<file path="src/rtl/syncin_gen.sv">
// Generator of the syncin/veto control inputs for the downstream clock state machine.
// Periodic syncin with double-buffered period/high-time config applied only at period boundaries.
module syncin_gen #(
  parameter int unsigned CntW      = 8,
  parameter int unsigned PeriodDef = 3,
  parameter int unsigned HighDef   = 2,
  parameter int unsigned VetoExt   = 2
) (
  input  logic            clk,
  input  logic            reset,
  input  logic            enable_i,
  input  logic            cfg_we_i,
  input  logic [CntW-1:0] cfg_period_i,
  input  logic [CntW-1:0] cfg_high_i,
  input  logic            hold_i,
  output logic            syncin_o,
  output logic            veto_o,
  output logic            boundary_o,
  output logic            cfg_ack_o,
  output logic            running_o
);

  localparam int unsigned ExtW = (VetoExt > 0) ? $clog2(VetoExt + 1) : 1;

  typedef enum logic [0:0] {StIdle, StRun} state_e;

  state_e            state_q, state_d;
  logic [CntW-1:0]   cnt_q, cnt_d;
  logic [CntW-1:0]   per_q, per_d;
  logic [CntW-1:0]   hi_q, hi_d;
  logic [CntW-1:0]   pper_q, pper_d;
  logic [CntW-1:0]   phi_q, phi_d;
  logic              pend_q, pend_d;
  logic [ExtW-1:0]   ext_q, ext_d;
  logic              syncin_q, syncin_d;
  logic              veto_q, veto_d;
  logic              boundary_q, boundary_d;
  logic              ack_q, ack_d;
  logic              running_q, running_d;

  logic wrap;
  logic copy;

  assign wrap = (state_q == StRun) && (cnt_q == per_q);
  // Pending config only lands on a period boundary, or any time while idle.
  assign copy = pend_q && ((state_q == StIdle) || wrap);

  // State register
  always_ff @(posedge clk) begin
    if (reset) begin
      state_q    <= StIdle;
      cnt_q      <= '0;
      per_q      <= CntW'(PeriodDef);
      hi_q       <= CntW'(HighDef);
      pper_q     <= '0;
      phi_q      <= '0;
      pend_q     <= 1'b0;
      ext_q      <= '0;
      syncin_q   <= 1'b0;
      veto_q     <= 1'b0;
      boundary_q <= 1'b0;
      ack_q      <= 1'b0;
      running_q  <= 1'b0;
    end else begin
      state_q    <= state_d;
      cnt_q      <= cnt_d;
      per_q      <= per_d;
      hi_q       <= hi_d;
      pper_q     <= pper_d;
      phi_q      <= phi_d;
      pend_q     <= pend_d;
      ext_q      <= ext_d;
      syncin_q   <= syncin_d;
      veto_q     <= veto_d;
      boundary_q <= boundary_d;
      ack_q      <= ack_d;
      running_q  <= running_d;
    end
  end

  // Next state and period counter; a stop request waits for the wrap.
  always_comb begin
    state_d = state_q;
    cnt_d   = cnt_q;
    case (state_q)
      StIdle: begin
        cnt_d = '0;
        if (enable_i) state_d = StRun;
      end
      StRun: begin
        if (wrap) begin
          cnt_d = '0;
          if (!enable_i) state_d = StIdle;
        end else begin
          cnt_d = cnt_q + CntW'(1);
        end
      end
      default: begin
        state_d = StIdle;
        cnt_d   = '0;
      end
    endcase
  end

  // Config double buffer; a write coincident with a copy becomes the new pending value.
  always_comb begin
    per_d  = per_q;
    hi_d   = hi_q;
    pper_d = pper_q;
    phi_d  = phi_q;
    pend_d = pend_q;
    if (copy) begin
      per_d  = pper_q;
      hi_d   = phi_q;
      pend_d = 1'b0;
    end
    if (cfg_we_i) begin
      pper_d = cfg_period_i;
      phi_d  = cfg_high_i;
      pend_d = 1'b1;
    end
  end

  // Veto stretcher; hold reloads the extension count.
  always_comb begin
    ext_d  = ext_q;
    veto_d = 1'b0;
    if (hold_i) begin
      ext_d  = ExtW'(VetoExt);
      veto_d = 1'b1;
    end else if (ext_q != '0) begin
      ext_d  = ext_q - ExtW'(1);
      veto_d = 1'b1;
    end
  end

  // Output next values, computed from next state so every output is a flop.
  always_comb begin
    running_d  = (state_d == StRun);
    boundary_d = running_d && (cnt_d == '0);
    syncin_d   = running_d && (cnt_d < hi_d);
    ack_d      = copy;
  end

  assign syncin_o   = syncin_q;
  assign veto_o     = veto_q;
  assign boundary_o = boundary_q;
  assign cfg_ack_o  = ack_q;
  assign running_o  = running_q;

endmodule

</file>
<file path="config.mk">
export PLATFORM = asap7
export DESIGN_NAME = syncin_gen
export DESIGN_NICKNAME = d
export VERILOG_FILES = /design/src/rtl/syncin_gen.sv
export SDC_FILE = /design/constraint.sdc
export NUM_CORES = 1
export LEC_CHECK = 0
export BUFFER_PORTS_ARGS = -buffer_cell BUFx2_ASAP7_75t_R
export CAP_MARGIN = 20
export CORE_UTILIZATION = 36
export CORNER = WC
export DETAILED_ROUTE_END_ITERATION = 8
export SLEW_MARGIN = 20
export SYNTH_ARGS = -nofsm -noshare
export SYNTH_HDL_FRONTEND = slang
export SYNTH_SLANG_ARGS = --single-unit
</file>
<file path="constraint.sdc">
# times in ps, capacitances in fF
create_clock -name clk -period 410 [get_ports clk]
set_input_delay 20.5 -clock clk [delete_from_list [all_inputs] [get_ports clk]]
set_output_delay 20.5 -clock clk [all_outputs]
set_load 3 [all_outputs]
</file>
# After elaboration in Yosys (flattened, before gate mapping)
# Index checks and enable logic that the tools add are counted.
[op_classes] addsub=2 n_lt_le_gt_ge=1 n_reduce_logical=10 n_mux=12 bitwise_logic=1 eq_ne=1
[op_table] cell="two-way mux 8 bit" n=2
[op_table] cell="one-hot mux 8 bit (2 select lines)" n=1
[op_table] cell="adder 8 x 1 -> 8 bit, second input constant" n=1
[op_table] cell="equality test 8 bit" n=1
[op_table] cell="logical NOT 8 bit" n=1
[op_table] cell="less-than comparator 8 bit" n=1
[op_table] cell="two-way mux 1 bit" n=6
[op_table] cell="nonzero test 2 bit" n=3
[op_table] cell="logical AND 1 bit" n=4
[op_table] cell="two-way mux 2 bit" n=2
[op_table] cell="one-hot mux 1 bit (2 select lines)" n=1
[op_table] cell="OR reduction 2 bit" n=1
[op_table] cell="subtractor 2 x 1 -> 2 bit, second input constant" n=1
[op_table] cell="logical OR 1 bit" n=1
[op_table] cell="NOT 1 bit" n=1
[totals] inputBits=21 elab_cells=40 out_inout_bits=5 reg_bits=48

# Logic depth before layout (Yosys ltp)
# Gate-level depths: netlist of the first run.
[depth] word_depth=7 mapped_depth=10 mapped_depth_nobuf=8

# Worst setup path before layout of the first run
# OpenSTA, ideal clock, no wires.
[synth_timing] path_type="reg2reg" start="register cnt_q[0]" end="register syncin_q, in the netlist syncin_o" synth_period_minus_slack_ps=472.8 arrival_ps=462.4 setup_time_ps=10.4 path_buffers=1 path_stages_with_launch=10 slack_ps=-62.8 path_cell_list="DFFHQNx1 > BUFx6f > OR4x1 > OR3x2 > NOR2x1 > XNOR2x2 > NAND2x1 > XNOR2x2 > NOR3x1 > AOI21x1"
[synth_between] elab_chain_len=7 elab_cells_between_ends=12
[synth_lines] element="start: declaration" line_no="28" source="logic [CntW-1:0] cnt_q, cnt_d;"
[synth_lines] element="start signal: assignment" line_no="66" source="cnt_q <= cnt_d;"
[synth_lines] element="parallel branches: the longest is 6 deep, another holds adder 8 x 1 -> 8 bit"
[synth_lines] element="logical AND 1 bit *" line_no="141" source="syncin_d = running_d && (cnt_d < hi_d);"
[synth_lines] element="end signal: assignment" line_no="73" source="syncin_q <= syncin_d;"
[synth_lines] element="end: declaration" line_no="35" source="logic syncin_q, syncin_d;"
# Mark *: on every way between the ends.
# A chain may end at the register's enable or synchronous reset.

# Worst setup path after layout of the first run
[layout_timing] start="register cnt_q[3]" end="register syncin_q, in the netlist syncin_o"
# Same word-level chain as after synthesis.

==> results of run 1 <==
==> metrics by stage <==
step	total power, mW	hold slack [ps]	area (µm²)
2_1_floorplan	0.162	32.1	35.8
3_3_place_gp	0.166	61.2	39.4
3_5_place_dp	0.166	63.8	39.4
4_1_cts	0.260	8.79	44.8
5_1_grt	0.268	5.75	45.5
6_report	0.260	12.1	45.5
==> cells in the mapped netlist (2+ instances only) <==
master / n / area share [%]
XNOR2x2: 12 / 5.5
NOR2x1: 9 / 2.2
NAND2x2: 2 / 0.83
BUFx2: 34 / 7.0
OR2x2: 3 / 0.75
BUFx3: 3 / 0.75
NAND2x1: 32 / 8.0
INVx1: 26 / 3.2
AOI21x1: 6 / 2.0
OR3x1: 3 / 0.75
AO21x1: 9 / 2.2
AO211x2: 2 / 1.3
XOR2x2: 2 / 0.91
OA21x2: 6 / 1.7
DFFHQNx1: 48 / 40
OAI21x1: 6 / 2.0
OA211x2: 26 / 8.6
AND4x2: 2 / 0.66
AND3x1: 8 / 2.0
OR2x4: 2 / 0.66
AO221x1: 2 / 0.83
OR4x1: 2 / 0.58
AND2x2: 14 / 3.5
BUFx6f: 2 / 0.83
==> cell families after synthesis <==
kind of cell / count (synthesis) / synth area share (%)
AO/OA/AOI/OAI: 60 / 19.9
XOR/XNOR: 15 / 6.88
adder cells (fa/ha/maj): 1 / 0.373
buffers and inverters: 65 / 11.9
flip-flops: 48 / 39.8
AND/OR/NAND/NOR: 81 / 21.3
==> registers in the layout, indices dropped and copies added, names as in the netlist, 2 cells and up <==
register / flops
hi_q: 8
cnt_q: 8
per_q: 8
pper_q: 8
phi_q: 8
ext_q: 2
==> path summary, 6_finish.rpt <==
path	cells past startpoint	slack (ps)	end	start
max	9	-58	syncin_o	cnt_q[3]
min	4	12	ext_q[1]	hold_i
max reg2reg	9	-58	syncin_o	cnt_q[3]
min reg2reg	2	102	per_q[1]	pper_q[1]
==> power groups by stage <==
stage	Clock (mW)	Sequential [mW]	Combinational, mW
2_1_floorplan	0	0.125	0.0374
3_3_place_gp	0	0.125	0.0412
3_5_place_dp	0	0.125	0.0414
4_1_cts	0.0898	0.121	0.0489
5_1_grt	0.0927	0.121	0.0538
6_report	0.0885	0.121	0.0512
==> critical path: cells and delay by family, from the launching register on <==
kind	cells	cell delay, ps
buffers and inverters	1	43
XOR/XNOR	1	51
flip-flops	1	106
AO/OA/AOI/OAI	6	183
AND/OR/NAND/NOR	1	62
==> timing repair <==
action / 4_1_cts / 5_1_grt
setup buffers: 9 / 5
pin swaps: 6 / 9
hold buffers: 43 / 0
setup endpoints to repair: 17 / 21
gates cloned: 0 / 1
hold endpoints to repair: 29 / 0
resized for setup: 9 / 9
==> area by class of cell <==
cell class / instances / area (µm²) / share of cell area (%)
tap: 72 / 2.10 / 4.61
clock inverter: 1 / 0.102 / 0.224
clock buffer: 7 / 1.24 / 2.72
multi-input combinational: 158 / 17.2 / 37.8
inverter: 26 / 1.15 / 2.53
sequential: 48 / 14.0 / 30.8
timing repair buffer: 125 / 9.70 / 21.3
==> metal layers <==
metal / GRT usage (%) / routed length [µm]
M2: 13.0 / 268
M3: 12.0 / 308
M4: 1.71 / 38
M5: 1.80 / 17
M6: 0 / 0
M7: 0 / 0
==> summary.txt, run 1 <==
Synthesis
  – Cell Area, Synth: 35.2 µm²
  – Mapped Cells: 270
  – Syn nets: 291
  – Most used DFF post-synth: DFFHQNx1
  – Netlist cell types: 33
  – Share of flip-flops with an asynchronous set or reset: 0%
  – Seq/Total Area, Yosys: 39.8%
  – YS warnings: 1
  – Seq cells post-synth: 48
  – Avg Cell Area, Syn: 0.130 µm²

GRT
  – Total track usage: 5.86%
  – Vias in the first global route: 2417
  – Total grt overflow: 0
  – Largest net degree at the start of global routing: 38
  – First-pass GRT wire length: 1.04 mm

STA
  – Fin. max-slew vios: 0
  – Setup_tns: -532 ps
  – Layout Skew: 10.8 ps
  – Final Worst Setup Slack: -58.3 ps
  – Final Cycle Share: 114%
  – Fmax: 2.14 GHz
  – # setup viols final: 18
  – Slew at the pin closest to its max-slew limit: 203 ps
  – Final number of hold-violating endpoints: 0
  – Final min period: 468 ps
  – RSZ-0062 raised after global routing: true
  – Slew headroom: 36.6%

Power
  – PwrDens: 5720 mW/mm²
  – Reg power frac: 46.4%
  – Leakage power: 570 nW
  – Peak supply drop: 2230 µV
  – Internal: 0.195 mW
  – Clock share of power: 34.0%
  – Gate power share: 19.6%
  – Sw Ratio: 24.8%
  – P_sw: 0.0646 mW

Placement
  – Placed insts: 371
  – Post-Place Worst Slack: -50.2 ps
  – GP Congestion: 0.548
  – Detailed Place HPWL: 433 µm
  – Port bufs: 25

Worst setup path
  – Critical path class: reg -> reg
  – CP arrival: 536 ps
  – Crit start category: flip-flop
  – CP max FO: 5
  – Critical Path Max Stage Delay: 106 ps
  – Slowest-stage cell, CP: DFFHQNx1
  – Crit-path cells: XNOR2x2 -> AND4x2 -> AOI21x1 -> BUFx3 -> OAI21x1 -> OAI21x1 -> AO32x1 -> AO211x2 -> AOI21x1
  – Critical Path RT: 478 ps
  – Endpoint class of the critical path: flip-flop

Finish
  – Layout area overhead: 29.3%
  – Final core occ: 47.6%
  – Layout Nets: 385
  – Commonest non-fill, non-tap cell in the layout: BUFx2
  – Share of post-route cells with drive strength above 1: 57.3%
  – Most used cells in the layout excluding fill and tap cells: BUFx2, DFFHQNx1, NAND2x1
  – Non-Filler Instances: 437
  – Ant diodes: 0
  – Fillers: 486

Drt
  – Total Wirelength: 633 µm
  – DRT Pass-1 Iters: 4
  – Detail Route Antenna Nets: 0
  – DRC marker count from the first detailed-route iteration: 24
  – WL/cell: 1.45 µm
  – Via count: 2424
  – DRC: 0
  – Via density: 5.55

Die
  – # rows: 36
  – Die height: 11.9 µm
  – Num ports: 26
  – Full die area: 141 µm²
  – Horiz. Die Dim: 11.9 µm
  – Placeable Area: 95.5 µm²
  – Initial core utilization: 36.8%

Run
  – Max-capacitance violation count: 0

Clock tree
  – Clock Latency Late Sink: 90 ps
  – Reg clk slew, reported paths: 77 ps
  – CTS tree: built
  – Root buffer cell: BUFx2
  – CTS Buffer Depth: 2
  – Clock Sinks: 48
  – Number of CTS-inserted buffers: 5
  – H-tree depth: 2

Hold path
  – Hold crit path type: in -> reg

Status
  – Failing checks: setup timing
  – Status: finished, violations left
Power figures use the tool's default switching activity.
==> inputs of run 2 (changes only) <==
ABC_AREA = 1   (was unset)
==> summary.txt, run 2 <==
Status
  – Status: finished, violations left
  – Failing checks: setup timing

Synthesis
  – Top cells by instance count after synthesis: DFFHQNx1, NAND2x1, INVx1, AOI21x1, NOR2x1
  – YS warnings: 1 (unchanged)
  – Mapped Cells: 296 (+9.6%)
  – Cell Area, Synth: 38.3 µm² (+8.8%)
  – Syn nets: 317 (+8.9%)
  – Share of flip-flops with an asynchronous set or reset: 0% (unchanged)
  – Most used DFF post-synth: DFFHQNx1
  – Synth area leader: DFFHQNx1
  – Seq/Total Area, Yosys: 36.6% (-3.2 points)
  – Netlist cell types: 24 (-27%)
  – Count leader, synth: DFFHQNx1
  – Top cell type's share of synthesized area: 36.6% (-3.2 points)
  – Avg Cell Area, Syn: 0.129 µm² (-0.73%)
  – Synth top area cells: DFFHQNx1, NAND2x1, AOI21x1
  – Seq cells post-synth: 48 (unchanged)

GRT
  – Total grt overflow: 0 (unchanged)
  – Total track usage: 6.01% (+0.15 points)
  – M4 Usage GRT: 1.43% (-0.28 points)
  – Routing usage on M3: 12.4% (+0.38 points)
  – Grt peak-use layer: M2
  – Largest net degree at the start of global routing: 23 (-39%)
  – Vias in the first global route: 2754 (+14%)
  – M2 Track Usage GR: 13.3% (+0.23 points)
  – First-pass GRT wire length: 1.18 mm (+13%)

Finish
  – Sequential cell area: 14.0 µm² (unchanged)
  – Layout area overhead: 33.3%
  – Commonest non-fill, non-tap cell in the layout: BUFx2
  – Post-route cell area: 51.0 µm² (+12%)
  – Most used cells in the layout excluding fill and tap cells: BUFx2, DFFHQNx1, NAND2x1
  – Layout Nets: 440 (+14%)
  – Multi-input gate area: 21.3 µm² (+23%)
  – Ant diodes: 0 (unchanged)
  – Fillers: 536 (+10%)
  – Non-Filler Instances: 494 (+13%)
  – Share of post-route cells with drive strength above 1: 48.6% (-8.7 points)

Die
  – Full die area: 152 µm² (+7.3%)
  – Die height: 12.3 µm (+3.6%)
  – Placeable Area: 102 µm² (+7.3%)
  – # rows: 37 (+2.8%)
  – Num ports: 26 (unchanged)
  – Horiz. Die Dim: 12.3 µm (+3.6%)
  – Initial core utilization: 37.4% (+0.53 points)

Drt
  – DRC marker count from the first detailed-route iteration: 35 (+46%)
  – Total Wirelength: 693 µm (+9.5%)
  – Detail Route Antenna Nets: 0 (unchanged)
  – Via count: 2774 (+14%)
  – WL/cell: 1.40 µm (-3.2%)
  – DRC: 0 (unchanged)
  – DRT Pass-1 Iters: 3 (-1)
  – Via density: 5.62 (+1.2%)

Power
  – Reg power frac: 50.2% (+3.8 points)
  – Sw Ratio: 29.4% (+4.6 points)
  – Gate power share: 25.1% (+5.5 points)
  – Internal: 0.170 mW (-13%)
  – P_sw: 0.0709 mW (+9.8%)
  – PwrDens: 4730 mW/mm² (-17%)
  – Clock share of power: 24.7% (-9.3 points)
  – Peak supply drop: 1610 µV (-28%)
  – Leakage power: 635 nW (+11%)
  – Final total power: 0.241 mW (-7.4%)

Worst setup path
  – CP arrival: 554 ps (+18 ps)
  – Endpoint class of the critical path: flip-flop
  – Crit start category: flip-flop
  – Critical path class: reg -> reg
  – Flop2flop setup slack: -76 ps (-17 ps)
  – CP max FO: 5 (unchanged)
  – Worst reg2reg path depth: 11 (+2)
  – Reg2reg start: cnt_q[6]
  – R2R Path End: syncin_o
  – Critical Path RT: 478 ps (about the same)

STA
  – Fin. max-slew vios: 0 (unchanged)
  – Slew headroom: 64.5% (+28 points)
  – Slew at the pin closest to its max-slew limit: 114 ps (-89.2 ps)
  – # setup viols final: 18 (unchanged)
  – Setup_tns: -802 ps (-270 ps)
  – Final Worst Setup Slack: -75.6 ps (-17.3 ps)
  – Final Cycle Share: 118% (+4.2 points)
  – Fmax: 2.06 GHz (-3.6%)
  – Final number of hold-violating endpoints: 0 (unchanged)
  – RSZ-0062 raised after global routing: true
  – Layout Skew: 10.7 ps (-0.144 ps)
  – Worst Hold Slack: 13.8 ps (+1.62 ps)
  – Final min period: 486 ps (+17.3 ps)

Clock tree
  – CTS Buffer Depth: 2 (unchanged)
  – Reg clk slew, reported paths: 74 ps (-2 ps)
  – Clock Sinks: 48 (unchanged)
  – Root buffer cell: BUFx2
  – Clock Latency Late Sink: 89 ps (about the same)
  – Number of CTS-inserted buffers: 5 (unchanged)
  – H-tree depth: 2 (unchanged)
  – CTS tree: built

Placement
  – GP Congestion: 0.544 (-0.64%)
  – Detailed Place HPWL: 502 µm (+16%)
  – Placed insts: 428 (+15%)
  – Port bufs: 25 (unchanged)
  – Area after DPL: 44.7 µm² (+13%)

Hold path
  – Hold crit path type: in -> reg
  – HP Start: hold_i
  – Hold Path Sink: veto_o
  – Hold path cells: 4 (unchanged)

Run
  – Max-capacitance violation count: 0 (unchanged)
[run 2: changes by cell type after synthesis, moves of 8 or more]
| cell | change |
|---|---|
| BUFx2 | -16 |
| OA211x2 | -17 |
| OA21x2 | +11 |
| XNOR2x2 | -9 |
| NAND3x1 | +10 |
| INVx1 | +8 |
| NOR2x1 | +16 |
| AOI21x1 | +19 |
[run 2: power by group through the flow]
stage	sequential [mW]	combinational, mW	clock, mW
2_1_floorplan	0.125	0.0392	0
3_3_place_gp	0.125	0.0486	0
3_5_place_dp	0.125	0.0487	0
4_1_cts	0.121	0.0581	0.0608
5_1_grt	0.122	0.0636	0.0644
6_report	0.121	0.0605	0.0595
[run 2: per-layer routing]
metal / routed length (µm) / vias to the layer above / share of wire [%]
M7: 0 / - / 0
M6: 0 / 0 / 0
M5: 23 / 0 / 3.3
M4: 35 / 21 / 5.1
M3: 350 / 82 / 51
M2: 283 / 1494 / 41
M1: - / 1177 / -
[run 2: per-stage QoR]
| stage | util, % | setup WS [ps] |
|---|---|---|
| after floorplan | - | -55.7 |
| after CTS | 48.9 | -79.2 |
| after detailed placement | 43.6 | -65.6 |
| after global routing | 49.8 | -94.6 |
| after global placement | 43.6 | -62.9 |
| final | 49.8 | -75.6 |
[run 2: worst max path at each step]
stage                     startpoint  endpoint  slack [ps]  cells past startpoint
after floorplan             cnt_q[7]  syncin_o         -56                     11
after global placement      per_q[1]  syncin_o         -63                     11
after detailed placement    cnt_q[3]  syncin_o         -66                     11
after CTS                   cnt_q[7]  syncin_o         -79                     11
after global routing        per_q[7]  syncin_o         -95                     11
final                       cnt_q[6]  syncin_o         -76                     11
[run 2: critical path, cell delays in order, from the launching register on]
cell,delay (ps)
DFFHQNx1,115
XOR2x2,62
NOR2x1,16
NAND2x1,23
OAI21x1,34
NAND2x2,52
NAND2x1,28
NAND2x1,29
XOR2x2,46
NAND2x1,21
NOR2x1,18
AOI21x1,18
[run 2: repair_timing]
action	4_1_cts	5_1_grt
setup endpoints to repair	19	26
gates resized for setup	20	12
cloned	1	0
setup buffers	8	4
hold endpoints to repair	24	0
pin swaps	8	6
hold buffers	48	0
[run 2: layout make-up]
| type | count | area share, % |
|---|---|---|
| clock inverters | 2 | 0.428 |
| inverters | 35 | 3.03 |
| clock buffers | 6 | 1.11 |
| repair buffers | 139 | 22.1 |
| flip-flops and latches | 48 | 27.4 |
| well taps | 74 | 4.23 |
| multi-input cells | 190 | 41.6 |
[run 2: cell families after synthesis]
group	synth area share, %
AND/OR/NAND/NOR	25.0
XOR/XNOR	7.31
flip-flops	36.6
buffers and inverters	9.22
AO/OA/AOI/OAI	21.9
==> inputs of run 3 (changes only) <==
CELL_PAD_IN_SITES_DETAIL_PLACEMENT = 0   (was unset)
CELL_PAD_IN_SITES_GLOBAL_PLACEMENT = 2   (was unset)
PLACE_DENSITY_LB_ADDON = 0.1   (was unset)
==> summary.txt, run 3 (synthesis gave the netlist of run 2 again) <==
Status
  – Status: finished, violations left
  – Failing checks: setup timing

STA
  – Final Cycle Share: 117% (-1.2 points)
  – Layout Skew: 9.82 ps (-0.842 ps)
  – RSZ-0062 raised after global routing: true
  – Final min period: 481 ps (-4.81 ps)
  – Fmax: 2.08 GHz (+1.0%)
  – Final Worst Setup Slack: -70.8 ps (+4.81 ps)
  – Slew headroom: 49.2% (-15 points)
  – Fin. max-slew vios: 0 (unchanged)
  – Slew at the pin closest to its max-slew limit: 163 ps (+48.9 ps)
  – Final number of hold-violating endpoints: 0 (unchanged)
  – # setup viols final: 17 (-1)

Finish
  – Commonest non-fill, non-tap cell in the layout: BUFx2
  – Post-route cell area: 51.5 µm² (+0.86%)
  – Layout area overhead: 34.5%
  – Layout Nets: 443 (+0.68%)
  – Ant diodes: 0 (unchanged)
  – Most used cells in the layout excluding fill and tap cells: BUFx2, DFFHQNx1, INVx1, NAND2x1, AOI21x1
  – Share of post-route cells with drive strength above 1: 50.5% (+1.9 points)

Die
  – Num ports: 26 (unchanged)
  – Die height: 12.3 µm (unchanged)
  – Horiz. Die Dim: 12.3 µm (unchanged)
  – Placeable Area: 102 µm² (unchanged)
  – # rows: 37 (unchanged)
  – Initial core utilization: 37.4% (unchanged)
  – Full die area: 152 µm² (unchanged)

Worst setup path
  – Critical path class: reg -> reg
  – CP arrival: 545 ps (-8 ps)
  – Crit start category: flip-flop
  – Flop2flop setup slack: -71 ps (+5 ps)
  – Worst reg2reg path depth: 12 (+1)
  – Critical Path RT: 474 ps (-4 ps)
  – Reg2reg start: cnt_q[0]
  – R2R Path End: syncin_o
  – CP max FO: 4 (-1)
  – Endpoint class of the critical path: flip-flop

Clock tree
  – Clock Sinks: 48 (unchanged)
  – H-tree depth: 2 (unchanged)
  – Root buffer cell: BUFx2
  – Reg clk slew, reported paths: 66 ps (-8 ps)
  – CTS tree: built
  – Number of CTS-inserted buffers: 5 (unchanged)
  – CTS Buffer Depth: 2 (unchanged)
  – Clock Latency Late Sink: 86 ps (-3 ps)

Hold path
  – Hold crit path type: in -> reg
  – Hold Path Sink: pper_q[1]
  – HP Start: cfg_period_i[1]
  – Hold path cells: 4 (unchanged)

Drt
  – DRC: 0 (unchanged)
  – Wire length on M4: 26 µm (-26%)
  – Via count: 2708 (-2.4%)
  – M3 WL post-DR: 350 µm (unchanged)
  – Detail Route Antenna Nets: 0 (unchanged)
  – Via density: 5.46 (-2.8%)
  – WL M2: 325 µm (+15%)
  – DRC marker count from the first detailed-route iteration: 22 (-37%)
  – DRT Pass-1 Iters: 3 (unchanged)
  – Total Wirelength: 723 µm (+4.3%)
  – WL/cell: 1.46 µm (+3.9%)

Placement
  – GP Congestion: 0.536 (-1.5%)
  – Port bufs: 25 (unchanged)
  – Area after DPL: 45.2 µm² (+1.3%)
  – Post-Place Worst Slack: -70.1 ps (-4.49 ps)
  – Detailed Place HPWL: 542 µm (+8.0%)

GRT
  – Vias in the first global route: 2674 (-2.9%)
  – Total grt overflow: 0 (unchanged)
  – Largest net degree at the start of global routing: 26 (+13%)
  – First-pass GRT wire length: 1.20 mm (+2.2%)
  – Total track usage: 6.21% (+0.20 points)

Power
  – Peak supply drop: 1570 µV (-2.6%)
  – PwrDens: 4430 mW/mm² (-6.2%)
  – Leakage power: 644 nW (+1.4%)

Run
  – Max-capacitance violation count: 0 (unchanged)
==> run 3: cell types whose count changed in the layout (fill, tap and decap cells not counted), sizes merged <==
cell  previous run  this run
BUF            145       147
==> run 3: worst max-delay path by stage <==
stage               slack [ps]  depth (start not counted)  startpoint  endpoint
finish                     -71                         12    cnt_q[0]  syncin_o
global route               -94                         11    cnt_q[4]  syncin_o
CTS                        -72                         11    cnt_q[7]  syncin_o
detailed placement         -70                         12    cnt_q[0]  syncin_o
global placement           -70                         11    cnt_q[4]  syncin_o
floorplan                  -56                         11    cnt_q[7]  syncin_o
==> run 3: area by class of cell <==
cell class,instances,area (µm²)
Sequential cell,48,14.0
Inverter,35,1.56
Timing Repair Buffer,142,11.4
Clock inverter,2,0.146
Fill cell,570,51.0
Clock buffer,5,0.365
Multi-Input combinational cell,190,21.8
Tap cell,74,2.16
==> run 3: what timing repair did <==
item / CTS / global route
pin swaps: 15 / 4
endpoints found under the setup margin: 25 / 26
setup buffers: 10 / 3
hold buffers: 43 / 2
hold endpoints to repair: 22 / 2
gates resized for setup: 31 / 16
==> run 3: per-stage QoR <==
step / std cells / hold slack [ps] / utilization, % / power (mW) / TNS [ps]
6_report: 496 / 11.9 / 50.2 / 0.228 / -369
5_1_grt: 496 / 0.982 / 50.2 / 0.237 / -693
4_1_cts: 492 / 0.228 / 49.2 / 0.229 / -360
3_5_place_dp: 434 / 62.8 / 44.1 / 0.176 / -273
3_3_place_gp: 434 / 62.6 / 44.1 / 0.176 / -288
2_1_floorplan: 296 / 32.1 / - / 0.164 / -109
==> run 3: layer usage <==
layer	track usage, %	vias up	share of wire [%]
M2	14.3	1462	45
M4	1.82	18	3.6
M3	12.4	51	48
M5	1.64	0	2.9
M6	0	0	0
M1	-	1177	-
M7	0	-	0
==> run 3: power by group <==
| part | internal, mW | leakage [nW] | switching (mW) |
|---|---|---|---|
| registers | 0.116 | 134 | 0.00502 |
| clock network | 0.0117 | 6.84 | 0.0354 |
| logic | 0.0324 | 503 | 0.0274 |
| total | 0.160 | 644 | 0.0677 |
==> run 3: worst max-delay path, stage by stage (launching register included) <==
cell	delay (ps)
DFFHQNx1	110
BUFx3	42
NOR2x2	20
NAND3x2	37
NOR2x2	30
NAND2x2	33
OAI21x1	20
AOI21x1	36
OAI21x1	30
AND2x2	40
NAND2x2	19
OAI21x1	19
AOI21x1	20
